===== config.mk =====
export PLATFORM = asap7
export DESIGN_NAME = regfile_wr_arbiter
export DESIGN_NICKNAME = d
export VERILOG_FILES = /design/src/rtl/regfile_wr_arbiter.sv
export SDC_FILE = /design/constraint.sdc
export NUM_CORES = 1
export LEC_CHECK = 0
export BUFFER_PORTS_ARGS = -buffer_cell BUFx2_ASAP7_75t_R
export CAP_MARGIN = 5
export CORE_MARGIN = 2
export CORE_UTILIZATION = 45
export CORNER = BC
export CTS_BUF_LIST = BUFx8_ASAP7_75t_R
export DETAILED_ROUTE_END_ITERATION = 10
export GPL_ROUTABILITY_DRIVEN = 1
export GPL_TIMING_DRIVEN = 0
export PLACE_DENSITY = 0.66
export RECOVER_POWER = 50
export SLEW_MARGIN = 20
export SYNTH_ARGS = -nofsm -noshare
export SYNTH_HDL_FRONTEND = slang
export SYNTH_SLANG_ARGS = --single-unit

===== constraint.sdc =====
# times in ps, capacitances in fF
create_clock -name i_clk -period 275 [get_ports i_clk]
set_clock_uncertainty 15 [all_clocks]
set_input_delay 0 -clock i_clk [delete_from_list [all_inputs] [get_ports i_clk]]
set_output_delay 0 -clock i_clk [all_outputs]
set_load 1 [all_outputs]

===== src/rtl/regfile_wr_arbiter.sv =====
// Shares the register-file write port between requester A (execute) and B (load) through
// per-requester FIFOs, a round-robin drain and a read-after-write hazard check for decode.
module regfile_wr_arbiter #(
    parameter int unsigned DATA_W     = 64,
    parameter int unsigned ADDR_W     = 5,
    parameter int unsigned ZERO_REG   = 31,
    parameter int unsigned FIFO_DEPTH = 2
) (
    input  logic              i_clk,
    input  logic              i_reset_n,
    input  logic              i_a_valid,
    output logic              o_a_ready,
    input  logic [ADDR_W-1:0] i_a_addr,
    input  logic [DATA_W-1:0] i_a_data,
    input  logic              i_b_valid,
    output logic              o_b_ready,
    input  logic [ADDR_W-1:0] i_b_addr,
    input  logic [DATA_W-1:0] i_b_data,
    output logic              o_we3,
    output logic [ADDR_W-1:0] o_wa3,
    output logic [DATA_W-1:0] o_wd3,
    input  logic [ADDR_W-1:0] i_chk_addr1,
    input  logic [ADDR_W-1:0] i_chk_addr2,
    output logic              o_raw_stall,
    output logic              o_busy
);

    localparam int unsigned PTR_W = (FIFO_DEPTH > 1) ? $clog2(FIFO_DEPTH) : 1;
    localparam int unsigned CNT_W = PTR_W + 1;
    localparam logic [ADDR_W-1:0] ZeroAddr = ADDR_W'(ZERO_REG);

    // Index 0 is requester A, index 1 is requester B.
    logic [ADDR_W-1:0] r_addr [2][FIFO_DEPTH];
    logic [DATA_W-1:0] r_data [2][FIFO_DEPTH];
    logic [PTR_W-1:0]  r_wptr [2];
    logic [PTR_W-1:0]  r_rptr [2];
    logic [CNT_W-1:0]  r_cnt  [2];
    logic              r_rr;
    logic              r_we3;
    logic [ADDR_W-1:0] r_wa3;
    logic [DATA_W-1:0] r_wd3;

    logic [1:0]        w_in_valid;
    logic [ADDR_W-1:0] w_in_addr [2];
    logic [DATA_W-1:0] w_in_data [2];
    logic [1:0]        w_ready;
    logic [1:0]        w_push;
    logic [1:0]        w_nempty;
    logic [1:0]        w_pop;
    logic [ADDR_W-1:0] w_head_addr;
    logic [DATA_W-1:0] w_head_data;
    logic              w_hit;

    always_comb begin
        w_in_valid   = {i_b_valid, i_a_valid};
        w_in_addr[0] = i_a_addr;
        w_in_addr[1] = i_b_addr;
        w_in_data[0] = i_a_data;
        w_in_data[1] = i_b_data;
        for (int s = 0; s < 2; s++) begin
            // Ready looks only at the registered count, never at this cycle's pop.
            w_ready[s]  = (r_cnt[s] != CNT_W'(FIFO_DEPTH));
            w_push[s]   = w_in_valid[s] & w_ready[s] & (w_in_addr[s] != ZeroAddr);
            w_nempty[s] = (r_cnt[s] != '0);
        end
        if (&w_nempty) begin
            w_pop = r_rr ? 2'b10 : 2'b01;
        end else begin
            w_pop = w_nempty;
        end
        if (w_pop[1]) begin
            w_head_addr = r_addr[1][r_rptr[1]];
            w_head_data = r_data[1][r_rptr[1]];
        end else begin
            w_head_addr = r_addr[0][r_rptr[0]];
            w_head_data = r_data[0][r_rptr[0]];
        end
    end

    always_ff @(posedge i_clk) begin
        for (int s = 0; s < 2; s++) begin
            if (w_push[s]) begin
                r_addr[s][r_wptr[s]] <= w_in_addr[s];
                r_data[s][r_wptr[s]] <= w_in_data[s];
            end
        end
    end

    always_ff @(posedge i_clk or negedge i_reset_n) begin
        if (!i_reset_n) begin
            for (int s = 0; s < 2; s++) begin
                r_wptr[s] <= '0;
                r_rptr[s] <= '0;
                r_cnt[s]  <= '0;
            end
            r_rr  <= 1'b0;
            r_we3 <= 1'b0;
            r_wa3 <= '0;
            r_wd3 <= '0;
        end else begin
            for (int s = 0; s < 2; s++) begin
                if (w_push[s]) r_wptr[s] <= r_wptr[s] + PTR_W'(1);
                if (w_pop[s])  r_rptr[s] <= r_rptr[s] + PTR_W'(1);
                r_cnt[s] <= r_cnt[s] + CNT_W'(w_push[s]) - CNT_W'(w_pop[s]);
            end
            if (&w_nempty) r_rr <= ~r_rr;
            r_we3 <= |w_pop;
            if (|w_pop) begin
                r_wa3 <= w_head_addr;
                r_wd3 <= w_head_data;
            end
        end
    end

    // Popped entries have left the FIFO, so the one on wa3 is naturally excluded.
    always_comb begin
        w_hit = 1'b0;
        for (int s = 0; s < 2; s++) begin
            for (int i = 0; i < FIFO_DEPTH; i++) begin
                logic [PTR_W-1:0] w_off;
                w_off = PTR_W'(i) - r_rptr[s];
                if (({1'b0, w_off} < r_cnt[s]) &&
                    (((r_addr[s][i] == i_chk_addr1) && (i_chk_addr1 != ZeroAddr)) ||
                     ((r_addr[s][i] == i_chk_addr2) && (i_chk_addr2 != ZeroAddr)))) begin
                    w_hit = 1'b1;
                end
            end
        end
    end

    assign o_a_ready   = w_ready[0];
    assign o_b_ready   = w_ready[1];
    assign o_we3       = r_we3;
    assign o_wa3       = r_wa3;
    assign o_wd3       = r_wd3;
    assign o_raw_stall = w_hit;
    assign o_busy      = (|w_nempty) | r_we3;

endmodule

==> metrics.csv, run 1 <==
metric,value,unit
outcome,"finished, final reports clean",
syn_to_final_growth,42.5,%
crit_top_cell,BUFx2,
cp-startpoint,r_cnt[2]$_DFF_PN0_,
cts_max_path_buffers,3,
num_vias,21652,
wl_m3,3580,um
ys_top_cells_by_area,"DFFHQNx1 (33%), DFFASRHQNx1 (12%), AO21x2 (7.6%)",
die_area,735,sq um
holdCritPathClass,primary input to flip-flop,
routedWlPerCell,2.17,um
synth_area,240,sq um
critPathKind,flip-flop to output pin,
cp-endpoint,o_busy,
grt_setup_unrepaired,false,
placed_area,266,sq um
yosys.cell_count.top_type,DFFHQNx1,
gp_congestion,0.570,
drive_gt1_share,58.2,%
ys_ff_latch,355,
hold_violations,0,
slew_viol_final,0,
track_usage,10.1,%
firstDrtPassIters,4,
worstSkewPairLatency,65,ps
power_density,39200,nW/um^2
grt_max_degree,31,
finalSetupTns,0,ps
cts_tree,done,
max_stage_delay,38,ps
setup_violations,0,
port_buffers,225,
antenna_left,0,
rows,85,
required,260,ps
final_cells,3263,
grt_pass1_vias,17812,
slew_headroom,58.2,%
maxCapViolCount,0,
period_needed,259,ps
yosysWarningCount,1,
cp_data_arrival_time,244,ps
fillers,2516,
cp_slowest_cell,DFFASRHQNx1,
grt_pass1_wl,9600,um
viasPerCell,6.64,
crit_path_max_fanout,10,
io_pins,226,
worstReg2RegStart,r_cnt[1]$_DFF_PN0_,
cts_resized,0,
path_depth,7,
endpoint_kind,output pin,
dieHeight,27.1,um
num_antenna_cells,0,
finish.instance_area,343,sq um
wl_m2,2470,um
fin_nets,3213,
synth_cells,1773,
dp_hpwl,4360,um
worstRegToRegCells,8,
irDropWorstVdd,10.1,mV
clock.fmax,3860,MHz
drt_iter0_drc,412,
route.m4.wl,713,um
final_core_util,64.7,%
root_buffer,BUFx8,
core-area,529,sq um
synthTopCellsByCount,"DFFHQNx1 (276), INVx1 (216), NOR2x1 (207)",
clock_sinks,355,
cp_top_family,buffers and inverters,
start_util,45.4,%
yosysSeqAreaShare,45.9,%
ys_types,32,
finalCritPeriodShare,94.3,%
dpl.cell_count,2248,
syn_avg_cell_area,0.136,sq um
worst_slack,15.7,ps
path_buf_inv,4,
r2r_slack,16,ps
tightest_slew,134,ps
wl,7070,um
path_cells,"BUFx2, AND2x2, AND3x1, BUFx3, BUFx2, NAND2x1, BUFx2",
overflow,0,
cts_buffers,42,
pre_cts_slack,42.8,ps
async_flop_share,22.3,%
cts.clk_slew.worst_paths,12,ps
drc,0,
htreeDepth,2,
netlist.area_leader.share,33.5,%
die_x,27.1,um
synth_ff_type,DFFHQNx1,
rr_endpoint,r_data[0][249]$_DFFE_PP_,
yosysTopAreaCell,DFFHQNx1,
p_leak,201,nW
start_kind,flip-flop,
layout make-up:
cell class              instances  area, sq um  area share [%]
flip-flops and latches        355          110            32.2
inverters                     219         9.58            2.80
clock inverters                22         1.01           0.294
clock buffers                  54         9.45            2.76
plain buffers                 129         12.8            3.74
tie cells                      79         3.46            1.01
well taps                     170         4.96            1.45
multi-input cells            1067          106            30.9
repair buffers               1168         85.2            24.9
registers in the layout (all words and copies together) (netlist names):
register and count:
r_wptr 2, r_cnt 4, o_we3 1, r_addr 20
r_rptr 2, r_rr 1, o_wd3 64, r_data 256
o_wa3 5
where the power goes:
group / internal [mW] / total (mW) / leakage [nW] / switching, mW
Sequential: 3.80 / 4.47 / 52.3 / 0.664
Combinational: 4.26 / 7.36 / 140 / 3.09
Clock: 0.901 / 1.62 / 8.63 / 0.717
per-layer routing:
metal	GRT usage [%]	vias to the layer above	part of all wire, %
M6	0	0	0
M3	20.8	1413	51
M4	2.83	245	10
M7	0	-	0
M2	22.6	11683	35
M5	3.01	0	4.2
M1	-	8311	-
kinds of logic (layout without fill, tap and decap cells):
kind of cell	Yosys count	after routing	share of synthesized area (%)
buf+inv	350	1592	10.1
simple gates	515	515	18.9
flops	355	355	45.9
xor+xnor	51	51	3.42
compound gates	501	501	21.6
other cells	1	79	0.0182
worst min path at each step:
stage | endpoint | from | slack, ps | cells after the start
after global routing | r_data[0][113]$_DFFE_PP_ | i_a_data[49] | 2 | 8
final | r_data[0][70]$_DFFE_PP_ | i_a_data[6] | 4 | 8
after floorplan | o_wa3[0]$_DFFE_PN0P_ | i_reset_n | -32 | 0
after detailed placement | o_wd3[61]$_DFFE_PN0P_ | i_reset_n | 0.2 | 1
after CTS | r_data[0][52]$_DFFE_PP_ | i_a_data[52] | -66 | 2
after global placement | r_data[0][128]$_DFFE_PP_ | i_b_data[0] | 2 | 2
timing repair:
item / CTS / global route
setup endpoints to repair: 1 / 1
setup buffers: 1 / 0
hold endpoints to repair: 361 / 180
hold buffers: 468 / 472
pin swaps: 0 / 0
worst register-to-register path, stage by stage, from the launching register on:
cell,delay (ps)
DFFASRHQNx1,38
BUFx2,24
INVx1,16
AOI211x1,32
AND2x4,28
BUFx2,30
BUFx2,36
AO21x2,24
BUFx2,13
metrics by stage:
stage / hold slack, ps / power [mW]
floorplan: -31.9 / 10.0
global route: 1.97 / 13.8
detailed placement: 0.197 / 11.0
CTS: -65.9 / 13.0
global placement: 1.56 / 11.0
finish: 4.05 / 13.4
layout by cell type, fill, tap and decap left out:
cell,count
AOI211x1,2
AO21x1,100
XNOR2x1,3
BUFx6f,8
DFFASRHQNx1,79
NAND2x1,142
BUFx12f,11
INVx2,1
INVx1,239
AND5x1,4
AO22x1,1
BUFx2,1249
AOI21x1,4
NAND2x2,1
AO21x2,178
BUFx8,54
INVx3,1
XNOR2x2,47
AOI22x1,1
NOR2x1,207
XOR2x2,1
AND3x1,69
OAI21x1,1
OR3x1,77
OR4x1,10
OA211x2,138
BUFx3,18
BUFx4f,11
OA21x2,76
AND2x2,2
DFFHQNx1,276
TIEHIx1,79
AND2x4,3
Power figures use the tool's default switching activity.
==> inputs of run 2 (changes only) <==
--- a/config.mk
+++ b/config.mk
@@ -14,6 +14,7 @@
 export DETAILED_ROUTE_END_ITERATION = 10
 export GPL_ROUTABILITY_DRIVEN = 1
 export GPL_TIMING_DRIVEN = 0
+export HOLD_SLACK_MARGIN = 12.0
 export PLACE_DENSITY = 0.66
 export RECOVER_POWER = 50
 export SLEW_MARGIN = 20
==> run 2 against run 1 <==
The flow now finishes with violations (negative hold slack). First-iteration DRC count fell by 0.49%. Power rose by 2.0%. Sequential share of layout area fell by 0.59 points. Cell count rose by 2.7%. Flip-flop and latch count did not move. Hold slack got worse by 37 ps. Maximum frequency fell by 1.9%. Global-route usage barely moved. Register-to-register slack got worse by 6 ps. Worst setup slack got worse by 5.0 ps. Final area rose by 1.9%. Critical path type is now flip-flop to flip-flop.
==> metrics.csv, run 2 (synthesized netlist as in run 1, its figures left out) <==
metric,value,unit
die_x,27.1,um
irDropWorstVdd,10.4,mV
m3_usage,20.8,%
cts_tree,done,
worstRegToRegCells,8,
holdCritPathClass,primary input to flip-flop,
wl,7170,um
largest_register_ffs,256,
power_density,39300,nW/um^2
r2r_slack,11,ps
root_buffer,BUFx8,
final_cell_mix,"BUFx2 (1335), DFFHQNx1 (276), INVx1 (239), NOR2x1 (207), AO21x2 (178)",
period_needed,264,ps
syn_to_final_growth,45.1,%
min_from,i_a_data[56],
slew_headroom,57.2,%
placed_area,266,sq um
worstReg2RegStart,r_cnt[3]$_DFF_PN0_,
outcome,finished with violations,
tightest_slew,137,ps
p_leak,206,nW
hold_violations,44,
worstSkewPairLatency,65,ps
clock_sinks,355,
antenna_left,0,
m2_usage,22.6,%
drt_iter0_drc,410,
fin_nets,3300,
maxCapViolCount,0,
gp_congestion,0.570,
slew_viol_final,0,
grt_setup_unrepaired,false,
hold_slack,-32.5,ps
viasPerCell,6.58,
cts_resized,0,
grt_pass1_wl,9590,um
finish.instance_area,349,sq um
endpoint_kind,flip-flop,
grt_pass1_vias,17849,
routedWlPerCell,2.14,um
layout_commonest_cell,BUFx2,
finalCritPeriodShare,96.1,%
wl_m3,3660,um
track_usage,10.1,%
drc,0,
cts_buffers,42,
drive_gt1_share,59.3,%
htreeDepth,2,
cts_max_path_buffers,3,
finalSetupTns,0,ps
grt_max_degree,31,
core-area,529,sq um
dieHeight,27.1,um
start_util,45.4,%
firstDrtPassIters,6,
crit_path_max_fanout,10,
rr_endpoint,r_data[0][64]$_DFFE_PP_,
die_area,735,sq um
port_buffers,225,
cts.clk_slew.worst_paths,12,ps
wl_m2,2520,um
critPathKind,flip-flop to flip-flop,
required,318,ps
setup_violations,0,
hold_path_end,r_data[0][120]$_DFFE_PP_,
cp_data_arrival_time,308,ps
num_vias,22041,
rows,85,
busiest_layer,M2,
violations,negative hold slack,
m4_usage,2.85,%
overflow,0,
start_kind,flip-flop,
dp_hpwl,4360,um
clock.fmax,3780,MHz
hold_depth,5,
io_pins,226,
num_antenna_cells,0,
route.m4.wl,698,um
==> run 2: cell types whose count changed in the layout (fill, tap and decap cells not counted), sizes merged <==
cell,before,now
BUF,1351,1438
==> run 2: area by class of cell <==
cell class	count	area (sq um)
well taps	170	4.96
tie cells	79	3.46
repair buffers	1255	91.5
flip-flops and latches	355	110
clock inverters	22	1.01
clock buffers	54	9.45
fillers	2536	180
plain buffers	129	12.8
multi-input cells	1067	106
inverters	219	9.58
==> run 2: repair_timing <==
action,CTS,global route
hold buffers,467,560
setup buffers,1,0
endpoints found under the setup margin,1,1
hold endpoints to repair,361,197
==> run 2: routing by layer <==
| metal | up-vias | share of wire [%] |
|---|---|---|
| M7 | - | 0 |
| M6 | 0 | 0.084 |
| M5 | 4 | 4.1 |
| M4 | 248 | 9.7 |
| M3 | 1435 | 51 |
| M2 | 11869 | 35 |
| M1 | 8485 | - |
==> run 2: how the worst max path moves through the flow <==
stage	startpoint	end	slack, ps	cells after the start
5_1_grt	r_cnt[3]$_DFF_PN0_	r_data[0][69]$_DFFE_PP_	6	8
6_report	r_cnt[3]$_DFF_PN0_	r_data[0][64]$_DFFE_PP_	11	8
3_5_place_dp	r_cnt[1]$_DFF_PN0_	r_data[0][226]$_DFFE_PP_	43	8
3_3_place_gp	r_rptr[0]$_DFFE_PN0P_	o_wd3[61]$_DFFE_PN0P_	43	7
4_1_cts	r_rptr[0]$_DFFE_PN0P_	o_raw_stall	0.3	7
2_1_floorplan	r_cnt[3]$_DFF_PN0_	r_data[0][2]$_DFFE_PP_	69	7
==> run 2: through the flow <==
| stage | utilization (%) | setup WS (ps) | total power [mW] | std cells |
|---|---|---|---|---|
| after floorplan | - | 69.4 | 10.0 | 1851 |
| after global placement | 50.1 | 42.8 | 11.0 | 2246 |
| after detailed placement | 50.2 | 42.8 | 11.0 | 2248 |
| after CTS | 58.7 | 0.288 | 13.1 | 2791 |
| after global routing | 65.9 | 5.95 | 14.1 | 3350 |
| final | 65.9 | 10.7 | 13.7 | 3350 |
==> run 2: worst max-delay path: stages, from the launching register on <==
cell and delay, ps:
DFFASRHQNx1 53, INVx1 23, AOI211x1 34, BUFx2 37
BUFx2 31, AND3x1 18, BUFx2 13, AO21x1 15
BUFx2 13
==> run 2: report_power, final <==
| group | internal (mW) | total [mW] | switching (mW) |
|---|---|---|---|
| combinational | 4.45 | 7.62 | 3.17 |
| sequential | 3.80 | 4.47 | 0.668 |
| clock | 0.901 | 1.62 | 0.721 |
| total | 9.15 | 13.7 | 4.56 |
==> inputs of run 3 (changes only) <==
--- a/config.mk
+++ b/config.mk
@@ -8,14 +8,13 @@
 export BUFFER_PORTS_ARGS = -buffer_cell BUFx2_ASAP7_75t_R
 export CAP_MARGIN = 5
 export CORE_MARGIN = 2
-export CORE_UTILIZATION = 45
+export CORE_UTILIZATION = 35
 export CORNER = BC
 export CTS_BUF_LIST = BUFx8_ASAP7_75t_R
 export DETAILED_ROUTE_END_ITERATION = 10
 export GPL_ROUTABILITY_DRIVEN = 1
 export GPL_TIMING_DRIVEN = 0
 export HOLD_SLACK_MARGIN = 12.0
-export PLACE_DENSITY = 0.66
 export RECOVER_POWER = 50
 export SLEW_MARGIN = 20
 export SYNTH_ARGS = -nofsm -noshare
==> run 3 against run 2 <==
The flow still finishes with violations (negative hold slack). Register-to-register slack got worse by 4 ps. Critical path type unchanged. Via count is 1.2% lower. First-iteration DRC count decreased by 3.7%. Largest power group unchanged. Critical path depth unchanged. Sequential share of layout area fell by 0.42 points. Highest routed layer is now M5. Critical endpoint is now r_data[0][68]$_DFFE_PP_. Final area up 1.3%.
==> metrics.csv, run 3 (synthesized netlist as in run 1, its figures left out) <==
metric,value,unit
outcome,finished with violations,
violations,negative hold slack,
largest_register_ffs,256,
dpl.cell_count,2319,
hold_violations,21,
layout_commonest_cell,BUFx2,
required,320,ps
seqPwrFrac,32.8,%
final_cell_mix,"BUFx2 (1370), DFFHQNx1 (276), INVx1 (244), NOR2x1 (207), AO21x2 (178)",
overflow,0,
drt_iter0_drc,395,
p_sw_share,33.3,%
worstSkewPairLatency,65,ps
htreeDepth,2,
track_usage,8.59,%
routedWlPerCell,2.10,um
maxCapViolCount,0,
tightest_slew,129,ps
grt_pass1_vias,17855,
clock.fmax,3720,MHz
rows,96,
port_buffers,225,
placed_area,268,sq um
antenna_left,0,
finalCritPeriodShare,97.7,%
syn_to_final_growth,47.1,%
num_vias,21768,
wl,7290,um
drive_gt1_share,59.7,%
dieHeight,30.2,um
final_cells,3463,
core-area,677,sq um
power,13.6,mW
grt_pass1_wl,10000,um
critPathKind,flip-flop to flip-flop,
dp_hpwl,4710,um
endpoint_kind,flip-flop,
p_int,9.09,mW
die_area,913,sq um
power_density,38500,nW/um^2
finish.instance_area,354,sq um
start_util,35.5,%
fin_nets,3340,
worstRegToRegCells,8,
worst_slack,6.27,ps
p_sw,4.54,mW
cts_max_path_buffers,3,
clock_sinks,355,
setup_violations,0,
crit_path_max_fanout,10,
pwr-share-clk,11.7,%
firstDrtPassIters,4,
slew_viol_final,0,
viasPerCell,6.29,
hold_slack,-30.8,ps
cp_data_arrival_time,314,ps
num_antenna_cells,0,
start_kind,flip-flop,
cts_tree,done,
die_x,30.2,um
io_pins,226,
finalSetupTns,0,ps
cts_buffers,44,
period_needed,269,ps
grt_max_degree,30,
root_buffer,BUFx8,
pre_cts_slack,38.5,ps
p_leak,207,nW
gp_congestion,0.565,
drc,0,
hold_depth,5,
holdCritPathClass,primary input to flip-flop,
p_comb_share,55.6,%
slew_headroom,59.7,%
irDropWorstVdd,10.0,mV
cts.clk_slew.worst_paths,12,ps
run 3: cell count changes in the layout (fill, tap and decap cells not counted), sizes merged:
cell and delta:
INV +7, BUF +35
run 3: power groups by stage:
| stage | sequential (mW) | combinational, mW | clock [mW] |
|---|---|---|---|
| floorplan | 4.45 | 5.55 | 0 |
| global placement | 4.51 | 6.50 | 0 |
| detailed placement | 4.52 | 6.55 | 0 |
| CTS | 4.46 | 7.09 | 1.60 |
| global route | 4.52 | 7.87 | 1.67 |
| finish | 4.46 | 7.57 | 1.59 |
run 3: worst paths after layout:
| kind | startpoint | slack (ps) | end |
|---|---|---|---|
| setup / recovery | r_cnt[3]$_DFF_PN0_ | 6 | r_data[0][68]$_DFFE_PP_ |
| hold / removal | i_a_data[51] | -31 | r_data[0][115]$_DFFE_PP_ |
| setup reg to reg | r_cnt[3]$_DFF_PN0_ | 6 | r_data[0][68]$_DFFE_PP_ |
| hold reg to reg | r_data[0][115]$_DFFE_PP_ | 30 | r_data[0][115]$_DFFE_PP_ |
| max in group asynchronous | i_reset_n | 174 | o_wd3[24]$_DFFE_PN0P_ |
| min in group asynchronous | i_reset_n | 28 | o_wd3[51]$_DFFE_PN0P_ |
run 3: layer usage:
| metal | GRT usage [%] | wire [um] | vias to the layer above |
|---|---|---|---|
| M3 | 17.1 | 3630 | 1228 |
| M4 | 2.68 | 638 | 215 |
| M5 | 2.57 | 262 | 0 |
| M2 | 19.5 | 2760 | 11757 |
| M7 | 0 | 0 | - |
| M1 | - | - | 8568 |
| M6 | 0 | 0 | 0 |
run 3: per-stage QoR:
stage / hold WS [ps] / util (%)
2_1_floorplan: -31.9 / -
4_1_cts: -67.5 / 46.3
6_report: -30.8 / 52.2
3_5_place_dp: 1.71 / 39.5
5_1_grt: -34.3 / 52.2
3_3_place_gp: 1.60 / 39.5
run 3: area by class of cell:
cell class,count,area [sq um]
clock inverter,29,1.40
buffer,129,12.7
timing repair buffer,1293,94.3
multi-input combinational,1067,106
fill,3431,324
sequential,355,110
inverter,219,9.59
clock buffer,51,8.92
tie,79,3.46
tap,241,7.03
run 3: critical path, cell delays in order (launching register included):
cell and delay, ps:
DFFASRHQNx1 54, INVx1 24, AOI211x1 34, BUFx2 40, BUFx2 33, AND3x1 17
BUFx2 13, AO21x1 16, BUFx2 13
run 3: timing repair:
item	in CTS	in global routing
endpoints found under the setup margin	1	1
gates resized for setup	2	0
hold buffers	483	582
hold endpoints to repair	361	193
setup buffers	1	0
